[config.mk]
export PLATFORM = asap7
export DESIGN_NAME = group_req_arbiter
export DESIGN_NICKNAME = d
export VERILOG_FILES = /design/src/rtl/group_arb_pkg.sv /design/src/rtl/group_req_arbiter_rr.sv /design/src/rtl/group_req_arbiter.sv
export SDC_FILE = /design/constraint.sdc
export NUM_CORES = 1
export LEC_CHECK = 0
export ABC_AREA = 1
export BUFFER_PORTS_ARGS = -buffer_cell BUFx2_ASAP7_75t_R
export CAP_MARGIN = 0
export CORE_ASPECT_RATIO = 1.25
export CORE_MARGIN = 1
export CORE_UTILIZATION = 40
export CORNER = BC
export DETAILED_ROUTE_END_ITERATION = 12
export GPL_TIMING_DRIVEN = 0
export PLACE_DENSITY_LB_ADDON = 0.25
export SLEW_MARGIN = 20
export SYNTH_ARGS = -nofsm -noshare
export SYNTH_HDL_FRONTEND = slang
export SYNTH_SLANG_ARGS = --single-unit
export TNS_END_PERCENT = 5
[constraint.sdc]
# times in ps, capacitances in fF
create_clock -name clk -period 250 [get_ports clk]
set_input_delay 37.5 -clock clk [delete_from_list [all_inputs] [get_ports clk]]
set_output_delay 37.5 -clock clk [all_outputs]
set_load 3 [all_outputs]
[src/rtl/group_arb_pkg.sv]
// group_arb_pkg: shared FSM states, error data and index type for group_req_arbiter
package group_arb_pkg;
  typedef enum logic [1:0] {IDLE, BUSY, DONE} state_t;
  localparam logic [31:0] ARB_ERR_DATA = 32'hDEAD_BEEF;
  localparam int ARB_N_REQ = 4;
  typedef logic [$clog2(ARB_N_REQ)-1:0] idx_t;
endpackage

[src/rtl/group_req_arbiter_rr.sv]
// rr_arbiter: combinational round-robin pick of the first active requester at or after ptr
module rr_arbiter import group_arb_pkg::*; #(
  parameter int N_REQ = 4
) (
  input  logic [N_REQ-1:0]         req,
  input  logic [$clog2(N_REQ)-1:0] ptr,
  output logic [N_REQ-1:0]         grant,
  output logic [$clog2(N_REQ)-1:0] idx
);
  localparam int IW = $clog2(N_REQ);
  always_comb begin
    idx = '0;
    for (int i = N_REQ - 1; i >= 0; i--)
      if (req[(int'(ptr) + i) % N_REQ]) idx = IW'((int'(ptr) + i) % N_REQ);
    grant = (req == '0) ? '0 : (N_REQ'(1) << idx);
  end
endmodule

[src/rtl/group_req_arbiter.sv]
// group_req_arbiter: round-robin sharing of one group static port; watchdog under GROUP_ARB_TIMEOUT_EN
module group_req_arbiter import group_arb_pkg::*; #(
  parameter int N_REQ   = 4,
  parameter int ADDR_W  = 20,
  parameter int DATA_W  = 32,
  parameter int TIMEOUT = 1024
) (
  input  logic                      clk,
  input  logic                      rst,
  input  logic [N_REQ-1:0]          req_wen,
  input  logic [N_REQ-1:0]          req_ren,
  input  logic [N_REQ*ADDR_W-1:0]   req_addr,
  input  logic [N_REQ*DATA_W-1:0]   req_wdata,
  output logic [N_REQ-1:0]          req_ready,
  output logic [DATA_W-1:0]         req_rdata,
  output logic                      req_err,
  output logic                      static_wen,
  output logic                      static_ren,
  output logic [ADDR_W-1:0]         static_addr,
  output logic [DATA_W-1:0]         static_wdata,
  input  logic [DATA_W-1:0]         static_rdata,
  input  logic                      static_ready,
  output logic                      scan_id,
  output logic [$clog2(N_REQ)-1:0]  grant_id,
  output logic                      busy
);
  localparam int IW = $clog2(N_REQ);
  state_t state;
  logic [IW-1:0] ptr, idx;
  logic [N_REQ-1:0] grant;
  logic wr_q, rd_q, err_q, timeout;
  logic [ADDR_W-1:0] addr_q;
  logic [DATA_W-1:0] wdata_q, rdata_q;
  rr_arbiter #(.N_REQ(N_REQ)) u_rr (
    .req(req_wen | req_ren),
    .ptr(ptr),
    .grant(grant),
    .idx(idx)
  );
`ifdef GROUP_ARB_TIMEOUT_EN
  logic [$clog2(TIMEOUT+1)-1:0] wdog;
  always_ff @(posedge clk) wdog <= (rst || state != BUSY) ? '0 : wdog + 1'b1;
  assign timeout = (state == BUSY) && (wdog == $bits(wdog)'(TIMEOUT - 1));
`else
  logic unused_timeout;
  assign unused_timeout = TIMEOUT > 0;
  assign timeout = 1'b0;
`endif
  always_ff @(posedge clk) begin
    if (rst) begin
      state    <= IDLE;
      ptr      <= '0;
      grant_id <= '0;
      wr_q     <= 1'b0;
      rd_q     <= 1'b0;
      err_q    <= 1'b0;
      addr_q   <= '0;
      wdata_q  <= '0;
      rdata_q  <= '0;
    end else begin
      case (state)
        IDLE: if (|grant) begin
          state    <= BUSY;
          grant_id <= idx;
          wr_q     <= req_wen[idx];
          rd_q     <= !req_wen[idx];
          addr_q   <= req_addr[idx*ADDR_W +: ADDR_W];
          wdata_q  <= req_wdata[idx*DATA_W +: DATA_W];
        end
        BUSY: if (static_ready) begin
          state   <= DONE;
          rdata_q <= wr_q ? '0 : static_rdata;
          err_q   <= 1'b0;
        end else if (timeout) begin
          state   <= DONE;
          rdata_q <= DATA_W'(ARB_ERR_DATA);
          err_q   <= 1'b1;
        end
        DONE: begin
          state <= IDLE;
          ptr   <= (grant_id == IW'(N_REQ - 1)) ? '0 : grant_id + 1'b1;
        end
        default: state <= IDLE;
      endcase
    end
  end
  assign busy         = state != IDLE;
  assign scan_id      = state == BUSY;
  assign static_wen   = scan_id && wr_q;
  assign static_ren   = scan_id && rd_q;
  assign static_addr  = addr_q;
  assign static_wdata = wdata_q;
  assign req_ready    = (state == DONE) ? (N_REQ'(1) << grant_id) : '0;
  assign req_rdata    = (state == DONE) ? rdata_q : '0;
  assign req_err      = (state == DONE) && err_q;
endmodule

### Yosys cells after proc, flatten, opt, wreduce, memory -nomap -nowiden

Cells that the tools add are included.

* bits in registers: 93
* output and inout port bits: 95

* reduce and logical (&&, ||, !) cells: 14
* add/subtract/negate cells: 4
* equal/unequal tests: 5
* shift-type cells: 4
* order comparisons: 5
* bitwise gates (word level): 4
* multiplexer cells: 27
* multiply operators: 1

Operators with widths (count)
* 128-bit by 8-bit indexed part select with 32-bit output: 1
* 32-bit 2-to-1 mux: 3
* 80-bit by 8-bit indexed part select with 20-bit output: 1
* 2-bit 2-to-1 mux: 7
* 3-bit by 4-bit less-than comparator with 1-bit output, second input constant: 3
* 1-bit binary-select mux with 2-bit select: 5
* 1-bit 2-to-1 mux: 9
* 4-bit 2-to-1 mux: 2
* 1-bit by 2-bit << shifter with 4-bit output, first input constant: 2
* 2-bit by 3-bit less-than comparator with 1-bit output, second input constant: 2
* 2-bit AND reduction: 3
* 2-bit OR reduction: 3
* 2-bit by 3-bit multiplier with 5-bit output, second input constant: 1
* 2-bit by 1-bit adder with 2-bit output, second input constant: 2
* 2-bit adder, second input constant: 2
* 2-bit equality test, second input constant: 2
* 4-bit zero test: 1
* 2-bit inequality test, second input constant: 2
* 4-bit bitwise OR: 1
* 2-bit case mux with 2 select lines: 1
* 4-bit OR reduction: 1
* 1-bit AND, first input constant: 3
* 1-bit logical AND: 3
* 2-bit by 1-bit equality test with 1-bit output, second input constant: 1
* other kinds (3): 3

### Longest topological paths before layout

Gate-level depths: netlist (run 1).

* depth in word-level cells: 15
* depth in mapped cells: 15
* mapped depth without buffers: 12

### Hierarchy

From an unflattened synthesis (run 1), not the netlist that was laid out.

* cell total of the unflattened synthesis: 940
* area total of the unflattened synthesis: 103.299 sq um

By module, submodules not included
* group_req_arbiter: area each 97.467 sq um, cells each 878, instances 1, sequential area each 26.827 sq um
* rr_arbiter: area each 5.832 sq um, cells each 62, instances 1, sequential area each 0.000 sq um

### Worst setup path after synthesis (run 1)

OpenSTA, ideal clock, no wires.

* path type: register to register
* start: register ptr[0]
* end: register addr_q[10], in the netlist static_addr[10]
* path buffers: 4
* library setup time: 11.6 ps
* data required time: 238.4 ps
* stages on the path, launching flop included: 16
* path slack: 3.9 ps
* arrival: 234.5 ps
* period minus slack after synthesis: 246.1 ps
* cells stage by stage: DFFHQNx1 -> BUFx12f -> INVx5 -> OAI21x1 -> AOI21x1 -> NOR2x2 -> INVx1 -> OAI21x1 -> AOI21x1 -> BUFx6f -> INVx4 -> AND3x4 -> BUFx6f -> BUFx12f -> AOI21x1 -> AOI21x1

* longest elaborated chain between the ends: 12
* elaborated cells on any way between the ends: 24

RTL lines
* start, declared: line group_req_arbiter.sv:29 `logic [IW-1:0] ptr, idx;`
* start signal, assigned: line group_req_arbiter.sv:81 `ptr <= (grant_id == IW'(N_REQ - 1)) ? '0 : grant_id + 1'b1;`
* 2-bit adder: line group_req_arbiter_rr.sv:14 `if (req[(int'(ptr) + i) % N_REQ]) idx = IW'((int'(ptr) + i) % N_REQ);`
* 1-bit binary-select mux with 2-bit select: line group_req_arbiter_rr.sv:14
* 1-bit 2-to-1 mux (not written as such) (2 in a row): line group_req_arbiter_rr.sv:14
* 2-bit 2-to-1 mux (3 in a row): line group_req_arbiter_rr.sv:14
* 2-bit 2-to-1 mux *: line group_req_arbiter_rr.sv:14
* branches (longest 4 deep; another with 2-bit by 3-bit multiplier with 5-bit output)
* end signal, assigned: line group_req_arbiter.sv:67 `addr_q <= req_addr[idx*ADDR_W +: ADDR_W];`
* end, declared: line group_req_arbiter.sv:32 `logic [ADDR_W-1:0] addr_q;`

Mark *: on every way between the ends. The select of a mux whose other input is x is not followed.
A chain may end at the register's enable or synchronous reset.

### Worst setup path in the final report (run 1)

* start: register ptr[0]
* end: register addr_q[13], in the netlist static_addr[13]

The elaborated chain is that of the path after synthesis.

==> results of run 1 <==
==> where the power goes <==
group	internal (mW)	total, mW	switching [mW]
Sequential	0.638	0.678	0.0398
Clock	0.165	0.403	0.238
Combinational	0.416	0.873	0.457
==> how the worst max path moves through the flow <==
stage	to	slack [ps]	cells past startpoint
after detailed placement	static_addr[18]	-20	14
final	static_addr[13]	-10	12
after global routing	static_addr[1]	-15	13
after CTS	static_addr[18]	-7	13
after floorplan	static_addr[10]	4	15
after global placement	static_addr[14]	-21	13
==> cells in the final DEF, fill, tap and decap left out <==
master,count
NOR2x2,1
INVx8,2
AO21x1,56
AND3x4,1
NOR2x1,123
XOR2x1,1
NAND3x1,2
BUFx4,10
OAI21x1,92
INVx2,1
XNOR2x2,1
BUFx24,1
CKINVDCx6p67,1
OA211x2,2
BUFx4f,2
INVx1,103
NAND2x2,2
AND2x2,8
INVx5,2
BUFx12f,18
OA21x2,52
CKINVDCx5p33,2
DFFHQNx1,92
AOI21x1,91
BUFx2,431
BUFx12,1
BUFx3,19
INVx6,1
OR5x1,1
OR4x1,1
NAND2x1,93
AND3x1,6
BUFx6f,19
TIELOx1,1
AO32x1,32
==> worst max-delay path: cells and delay by family (launching register included) <==
family	cells	cell delay [ps]
xor+xnor	1	24
compound gates	5	63
flops	1	45
simple gates	2	27
buf+inv	4	83
==> sequential cells by signal, summed over array words and instances (netlist names) <==
signal,count
static_wdata,32
state,2
static_addr,20
rdata_q,32
grant_id,2
rd_q,1
ptr,2
wr_q,1
==> layout make-up <==
cell class	instances	share of cell area, %
plain buffers	65	6.33
clock inverters	6	0.984
repair buffers	426	23.8
inverters	106	3.54
tie cells	1	0.0321
clock buffers	10	0.994
flip-flops and latches	92	19.7
multi-input cells	565	41.9
well taps	126	2.69
==> timing repair <==
| item | 4_1_cts | 5_1_grt |
|---|---|---|
| hold buffers | 52 | 2 |
| pin swaps | 15 | 13 |
| cloned | 4 | 3 |
| hold endpoints to repair | 52 | 2 |
| setup buffers | 12 | 11 |
| resized for setup | 77 | 23 |
| endpoints found under the setup margin | 85 | 84 |
==> kinds of logic (layout without fill, tap and decap cells) <==
group / after synthesis / in the layout
compound gates: 325 / 325
simple gates: 238 / 238
buf+inv: 173 / 613
flops: 92 / 92
xor+xnor: 2 / 2
other cells: 1 / 1
==> metal layers <==
layer	share of wire, %	wire length (um)
M7	0	0
M6	0	0
M4	13	379
M3	45	1280
M5	7.5	211
M2	34	957
==> results.md, run 1 <==
- Detailed placer's ending HPWL: between 2 and 2.5 mm
- DR vias/cell: approximately 6.3
- Final Hold Viols: 0
- Clock Latency Late Sink: 51 ps
- Die X: 15.7 um
- FF+latch area: about 27 um^2
- Net Count, Synth: about 1100
- Synth area leaders: DFFHQNx1 (28%), NOR2x1 (11%), OAI21x1 (11%), AOI21x1 (11%), NAND2x1 (8.8%)
- PnR Total Power: about 2.0 mW
- Fin crit share: 104%
- Hold path start: req_wdata[108]
- Hold depth: 3
- Initial core utilization: a little over 40%
- Slowest cell on the critical path: DFFHQNx1
- Global route hottest layer: M2
- Setup crit start: ptr[0]
- Clk buf depth: 2
- Die Ht: about 19 um
- Slew HR: 83.0%
- Worst vdd ir: 4.22 mV
- Lkg Pwr: about 86 nW
- Critical-path cell list: BUFx12, XOR2x1, BUFx6f, NAND3x1, AOI21x1, AND2x2, OAI21x1, BUFx6f, BUFx6f, OA21x2, OAI21x1, AOI21x1
- Post-route cell area: between 100 and 150 um^2
- Overflow left after global routing: 0
- WS Path Type: reg -> reg
- Pwr dens: 14300 nW/um^2
- M3 Track Usage GR: around 22%
- Vias in the first global route: 8648
- Cell repeated most along the worst path: BUFx6f
- Mapped Avg Cell Area: roughly 0.11 um^2
- Root Buffer Master: BUFx4
- Ant. Diodes: 0
- Adder-cell share of the synthesized area: 0%
- Post-synth ARST share: 0%
- Failing checks: negative setup slack
- Slew Limit Fails: 0
- # port buffers: between 300 and 400
- Clk_skew: ~4.0 ps
- First-pass GRT wire length: 4.20 mm
- Antenna viol nets, final: 0
- Reg-to-Reg Start: ptr[0]
- WL final: between 2 and 3 mm
- GRT Resource Usage Total: a little over a tenth
- Initial DRT Pass Iterations: 4
- Top-Level Pins: approximately 350
- Clock Sink Count: a little over 90
- Compound-Gate Fraction of Synth Area: 37.7%
- Top cell type's share of synthesized area: approximately 28%
- Max-Cap Viols: 0
- GR Util M2: between 20 and 25%
- Critical Path Sink Type: register
- Worst setup SP type: register
- Wire per inst: 2.02 um
- XOR/XNOR Fraction of Synth Area: less than 1%
- Global-route M4 utilization: approximately 5.2%
- R2R depth: 12
- Number of cell rows: 63
- H-tree levels: 3
- Unique masters post-synth: 27
- Fmax: about 3900 MHz
- Most numerous cell in the Yosys netlist: NOR2x1
- Critical path data arrival time: between 300 and 400 ps
- Core Util, Final: 58.7%
- Post-route setup slack: -9.68 ps
- Synthesized flop and latch total: 92
- DRC Markers: 0
- Final hold slack: between 2 and 3 ps
- Finished Layout Cells: between 1000 and 1500
- Setup-failing EPs final: 60
- Routed via count: 8802
- Placed Instances: 1300
- Area leader, netlist: DFFHQNx1
- Final-stage net count: between 1500 and 2000
- Top_reg_cell synth: DFFHQNx1
- Placed Area: 123 um^2
- Hold WC Path Type: in -> reg
- Outcome: finished with violations
- Min Tclk post-route: between 200 and 300 ps
- Worst path required time: between 200 and 300 ps
- Total CTS buffers: 9
- Worst Tran Pin Value: 54.5 ps
- Setup_tns: -312 ps
- Largest family of logic cells by synthesized area: compound AO/OA/AOI/OAI gates
- Hold Path Sink: static_wdata[12]
- Crit Path Max Fanout: 7
- R2R Setup Slk: -10 ps
- Crit Reg-Reg Endpoint: static_addr[13]
- Mapped Cells: between 800 and 900
- Multi-input combinational cell area: 57.2 um^2
- Share of layout cells above drive strength 1: between 40% and 50%
- CTS tree: built
- Simple-gate portion of the synthesized area: about 22%
- Sequential element share of the synthesized area: ~28%
- Largest net degree at the start of global routing: 19
- Worst-path clk slew: about 24 ps
- Post-Syn Area: about 94 um^2
- Fillers: 1353
- RD Place Congestion: approximately 0.57
- Slowest stage delay, CP: between 40 and 50 ps
- Dpl ws: -20.4 ps
- Synth Warn #: 1
- RSZ-0062 raised after global routing: true
- Post-synth top cells: NOR2x1 (123), INVx1 (104), NAND2x1 (95), DFFHQNx1 (92), OAI21x1 (92)
- Initial drt markers: between 80 and 90
- Core Area: approximately 230 um^2
- Die area: just over 300 um^2
- Area Growth Syn to Fin: 44.6%
Note: power is estimated with default switching activity, not from simulation.
==> run 2, diff against run 1 <==
Settings changed: CORE_UTILIZATION 40 to 44, SETUP_SLACK_MARGIN set to 50.0.
==> results.md, run 2 (synthesis results as in run 1) <==
- Detailed placer's ending HPWL: 2.18 mm (-2.9%)
- PnR Total Power: 1.92 mW (-1.8%)
- Slowest stage delay, CP: 46 ps (about the same)
- Critical path data arrival time: 300 ps (-2 ps)
- Slew HR: 82.6% (-0.38 points)
- Commonest non-fill, non-tap cell in the layout: BUFx2
- Number of cell rows: 60 (-4.8%)
- Outcome: finished with violations
- Cell repeated most along the worst path: AOI21x1
- DRC Markers: 0 (unchanged)
- Clock Latency Late Sink: 51 ps (about the same)
- Clock Sink Count: 92 (unchanged)
- Core Util, Final: 64.9% (+6.2 points)
- First-pass GRT wire length: 4.18 mm (-0.33%)
- Clk buf depth: 2 (unchanged)
- Fin crit share: 104% (+0.19 points)
- Top-Level Pins: 346 (unchanged)
- R2R Setup Slk: -10 ps (about the same)
- Die area: 277 um^2 (-8.1%)
- RSZ-0062 raised after global routing: true
- Clk_skew: 3.69 ps (-0.319 ps)
- Vias in the first global route: 8533 (-1.3%)
- Ant. Diodes: 0 (unchanged)
- Worst path required time: 289 ps (-3 ps)
- Critical Path Sink Type: register
- Largest net degree at the start of global routing: 19 (unchanged)
- GRT Resource Usage Total: 11.8% (+0.84 points)
- Slowest cell on the critical path: DFFHQNx1
- Crit Path Max Fanout: 10 (+3)
- Area Growth Syn to Fin: 45.6%
- Fmax: 3840 MHz (-0.18%)
- # port buffers: 343 (unchanged)
- Commonest cells after routing, fill and taps aside: BUFx2 (396), INVx1 (102), NAND2x1 (94)
- Die Ht: 18.4 um (-4.2%)
- Pwr dens: 14000 nW/um^2 (-2.5%)
- Hold path start: req_wdata[88]
- Finished Layout Cells: 1379 (-1.3%)
- Die X: 15.1 um (-4.1%)
- Placed Instances: 1294 (-0.46%)
- Hold WC Path Type: in -> reg
- Final-stage net count: 1505 (-0.79%)
- Max-Cap Viols: 0 (unchanged)
- Initial core utilization: 44.6% (+4.0 points)
- Share of layout cells above drive strength 1: 47.5% (+2.1 points)
- Critical-path cell list: BUFx12, BUFx3, OAI21x1, INVx1, OAI21x1, NAND2x1, NAND2x1, AOI21x1, AOI21x1, BUFx6f, BUFx12f, BUFx12f, OAI21x1, AOI21x1, AOI21x1
- Min Tclk post-route: 260 ps (+0.473 ps)
- Worst-path clk slew: 24 ps (about the same)
- Reg-to-Reg Start: ptr[0]
- Initial DRT Pass Iterations: 4 (unchanged)
- Final Hold Viols: 0 (unchanged)
- RD Place Congestion: 0.580 (+1.4%)
- Core Area: 212 um^2 (-8.9%)
- R2R depth: 15 (+3)
- Worst vdd ir: 4.13 mV (-2.0%)
- Root Buffer Master: BUFx4
- Slew Limit Fails: 0 (unchanged)
- H-tree levels: 3 (unchanged)
- Hold Path Sink: static_wdata[24]
- Wire per inst: 2.03 um (+0.66%)
- DR vias/cell: 6.42 (+2.0%)
- WL final: 2.81 mm (-0.64%)
- CTS tree: built
- Worst setup SP type: register
- Crit Reg-Reg Endpoint: static_addr[17]
- Routed via count: 8859 (+0.65%)
- Antenna viol nets, final: 0 (unchanged)
- Setup-failing EPs final: 53 (-12%)
- Total CTS buffers: 9 (unchanged)
- Post-route setup slack: -10.2 ps (-0.473 ps)
- Lkg Pwr: 87.3 nW (+2.0%)
- Initial drt markers: 147 (+65%)
- Failing checks: negative setup slack
- Worst Tran Pin Value: 55.7 ps (+1.21 ps)
- Final hold slack: 9.67 ps (+7.03 ps)
- WS Path Type: reg -> reg
- Overflow left after global routing: 0 (unchanged)
- Hold depth: 4 (+1)
[run 2: final cells by class]
cell class	count	area [um^2]
tap	120	3.50
sequential	92	26.9
clock inverter	6	1.17
timing repair buffer	412	32.7
inverter	106	4.84
fill	1172	74.3
multi-input combinational	565	59.0
tie	1	0.0437
clock buffer	10	1.36
buffer	67	7.93
[run 2: routing by layer]
metal / GRT usage [%] / share of wire [%] / routed length, um / vias up
M7: 0 / 0 / 0 / -
M6: 0 / 0 / 0 / 0
M5: 6.00 / 7.8 / 219 / 0
M4: 6.25 / 14 / 404 / 215
M3: 22.2 / 46 / 1300 / 661
M2: 24.0 / 32 / 884 / 4412
M1: - / - / - / 3571
[run 2: power breakdown]
part	internal (mW)	switching, mW	total, mW
combinational	0.379	0.449	0.828
sequential	0.638	0.0443	0.683
clock	0.166	0.242	0.408
total	1.18	0.736	1.92
[run 2: how the worst max path moves through the flow]
stage / from / endpoint / slack (ps) / cells after the start
after detailed placement: ptr[0] / static_addr[18] / -16 / 12
after global routing: ptr[0] / static_wdata[0] / -20 / 15
after global placement: ptr[0] / static_addr[18] / -15 / 12
after CTS: ptr[0] / static_addr[14] / -6 / 12
final: ptr[0] / static_addr[17] / -10 / 15
after floorplan: ptr[0] / static_addr[10] / 9 / 12
[run 2: what timing repair did]
| action | 4_1_cts | 5_1_grt |
|---|---|---|
| hold buffers | 54 | 1 |
| endpoints found under the setup margin | 92 | 95 |
| resized for setup | 53 | 108 |
| gates cloned | 1 | 0 |
| setup buffers | 12 | 1 |
| pin swaps | 11 | 7 |
| hold endpoints to repair | 54 | 1 |
[run 2: through the flow]
stage | setup TNS (ps) | setup slack, ps | instance area (um^2)
4_1_cts | -180 | -6.34 | 132
3_3_place_gp | -536 | -15.1 | 123
2_1_floorplan | 0 | 9.43 | 94.7
3_5_place_dp | -603 | -16.5 | 123
6_report | -315 | -10.2 | 137
5_1_grt | -828 | -20.2 | 137
[run 2: worst max-delay path, delay by kind of cell, from the launching register on]
family	cells	cell delay, ps
buffers and inverters	6	97
AOI/OAI and AO/OA	7	74
DFF	1	46
and+or+nand+nor	2	21
==> run 3, diff against run 2 <==
Settings changed: CORE_UTILIZATION 44 to 49.
Clock period 250 ps to 280 ps, I/O delays scaled along.
==> results.md, run 3 (synthesis results as in run 1) <==
- Hold WC Path Type: in -> reg
- Die Ht: 17.5 um (-4.7%)
- Initial drt markers: 118 (-20%)
- RSZ-0062 raised after global routing: true
- R2R Setup Slk: 15 ps (+25 ps)
- Number of cell rows: 57 (-5.0%)
- Worst path required time: 323 ps (+33 ps)
- Min Tclk post-route: 265 ps (+4.55 ps)
- Critical Path Sink Type: register
- DR vias/cell: 6.37 (-0.79%)
- Hold Path Sink: static_wdata[17]
- Critical path data arrival time: 307 ps (+8 ps)
- WL final: 2.59 mm (-7.6%)
- Wire per inst: 1.97 um (-3.4%)
- Fmax: 3780 MHz (-1.7%)
- Top-Level Pins: 346 (unchanged)
- Hold depth: 3 (-1)
- Max-Cap Viols: 0 (unchanged)
- Setup-failing EPs final: 0 (-100%)
- M4 Routed Length: 398 um (-1.5%)
- Routed via count: 8407 (-5.1%)
- Slew Limit Fails: 0 (unchanged)
- GRT Resource Usage Total: 12.4% (+0.60 points)
- Ant. Diodes: 0 (unchanged)
- Crit Reg-Reg Endpoint: static_addr[13]
- Largest net degree at the start of global routing: 19 (unchanged)
- Initial core utilization: 49.6% (+5.0 points)
- Commonest non-fill, non-tap cell in the layout: BUFx2
- Clk_skew: 4.59 ps (+0.903 ps)
- Detailed placer's ending HPWL: 2.14 mm (-2.1%)
- Clock Latency Late Sink: 52 ps (about the same)
- Commonest cells after routing, fill and taps aside: BUFx2 (386), NOR2x1 (123), INVx1 (102)
- Worst setup SP type: register
- Routed wl M3: 1.15 mm (-11%)
- Antenna viol nets, final: 0 (unchanged)
- Reg-to-Reg Start: ptr[0]
- Crit Path Max Fanout: 10 (unchanged)
- Clock Sink Count: 92 (unchanged)
- DRC Markers: 0 (unchanged)
- R2R depth: 11 (-4)
- RD Place Congestion: 0.581 (+0.12%)
- Overflow left after global routing: 0 (unchanged)
- # port buffers: 343 (unchanged)
- H-tree levels: 3 (unchanged)
- Setup_tns: 0 ps (+315 ps)
- Die area: 252 um^2 (-9.0%)
- WS Path Type: reg -> reg
- Worst Tran Pin Value: 53.2 ps (-2.49 ps)
- Final Hold Viols: 0 (unchanged)
- Lkg Pwr: 77.3 nW (-11%)
- Area Growth Syn to Fin: 35.2%
- Die X: 14.4 um (-4.5%)
- Initial DRT Pass Iterations: 4 (unchanged)
- Fillers: 1133 (-3.3%)
- Worst vdd ir: 4.23 mV (+2.4%)
- Core Area: 190 um^2 (-10%)
- Total CTS buffers: 9 (unchanged)
- Outcome: complete, no violations
- Vias in the first global route: 8391 (-1.7%)
- Share of layout cells above drive strength 1: 42.5% (-5.0 points)
- M2 WL: 837 um (-5.3%)
- Root Buffer Master: BUFx4
- Pwr dens: 13000 nW/um^2 (-6.9%)
- Hold path start: req_wdata[113]
- First-pass GRT wire length: 3.98 mm (-4.8%)
- CTS tree: built
- PnR Total Power: 1.66 mW (-14%)
- Slew HR: 83.4% (+0.78 points)
- Fin crit share: 94.5% (-9.5 points)
- Clk buf depth: 2 (unchanged)
- Hold-fix buffers, CTS: 0 (-100%)
- Worst-path clk slew: 26 ps (about the same)
- Final-stage net count: 1451 (-3.6%)
run 3: cell count changes in the layout (fill, tap and decap cells not counted), sizes merged:
cell  change
BUF      -54
run 3: how the worst max path moves through the flow:
stage / start / end / slack [ps] / depth (start not counted)
after floorplan: ptr[0] / static_addr[10] / 39 / 12
after detailed placement: ptr[0] / static_addr[9] / 16 / 12
final: ptr[0] / static_addr[13] / 15 / 11
after CTS: ptr[0] / static_addr[8] / 19 / 15
after global routing: ptr[0] / static_wdata[10] / 7 / 14
after global placement: ptr[0] / static_addr[15] / 18 / 12
run 3: through the flow:
stage / cell area [um^2] / worst slack [ps] / util (%) / instances / hold slack [ps]
floorplan: 94.7 / 39.4 / - / 831 / 44.1
global placement: 123 / 18.3 / 64.6 / 1288 / 44.9
detailed placement: 123 / 16.4 / 64.6 / 1288 / 45.0
CTS: 127 / 18.9 / 66.5 / 1311 / 1.41
global route: 127 / 6.91 / 67.0 / 1319 / 0.501
finish: 127 / 15.3 / 67.0 / 1319 / 2.99
run 3: power breakdown:
group	internal [mW]	total [mW]	leakage, nW	switching [mW]
logic	0.306	0.693	60.5	0.387
clock network	0.148	0.360	1.76	0.212
registers	0.570	0.605	15.0	0.0355
total	1.02	1.66	77.3	0.635
run 3: layout make-up:
cell class	instances	area [um^2]	area share [%]
Sequential cell	92	26.9	21.1
Multi-Input combinational cell	565	57.0	44.7
Inverter	106	4.80	3.76
Buffer	67	6.40	5.02
Timing Repair Buffer	358	26.5	20.8
Clock buffer	10	1.36	1.06
Tap cell	114	3.32	2.61
Clock inverter	6	1.17	0.915
Tie cell	1	0.0437	0.0343
run 3: worst max-delay path, cell delays in order (launching register included):
cell	delay, ps
DFFHQNx1	46
BUFx12	22
XOR2x1	29
AO21x1	21
NAND2x1	9
OAI21x1	13
NAND2x1	10
OAI21x1	23
BUFx2	35
NOR2x1	11
OA21x2	19
AOI21x1	8
run 3: timing repair:
action                                  in CTS  in global routing
gates resized for setup                     17                  4
cloned                                       0                  1
endpoints found under the setup margin      88                 88
setup buffers                                7                  7
pin swaps                                    2                  2
run 3: metal layers:
layer	vias up	track usage, %	share of wire (%)
M3	594	23.2	44
M7	-	0	0
M5	2	6.01	8.1
M2	4146	25.2	32
M1	3462	-	-
M4	201	6.94	15
M6	2	0	0
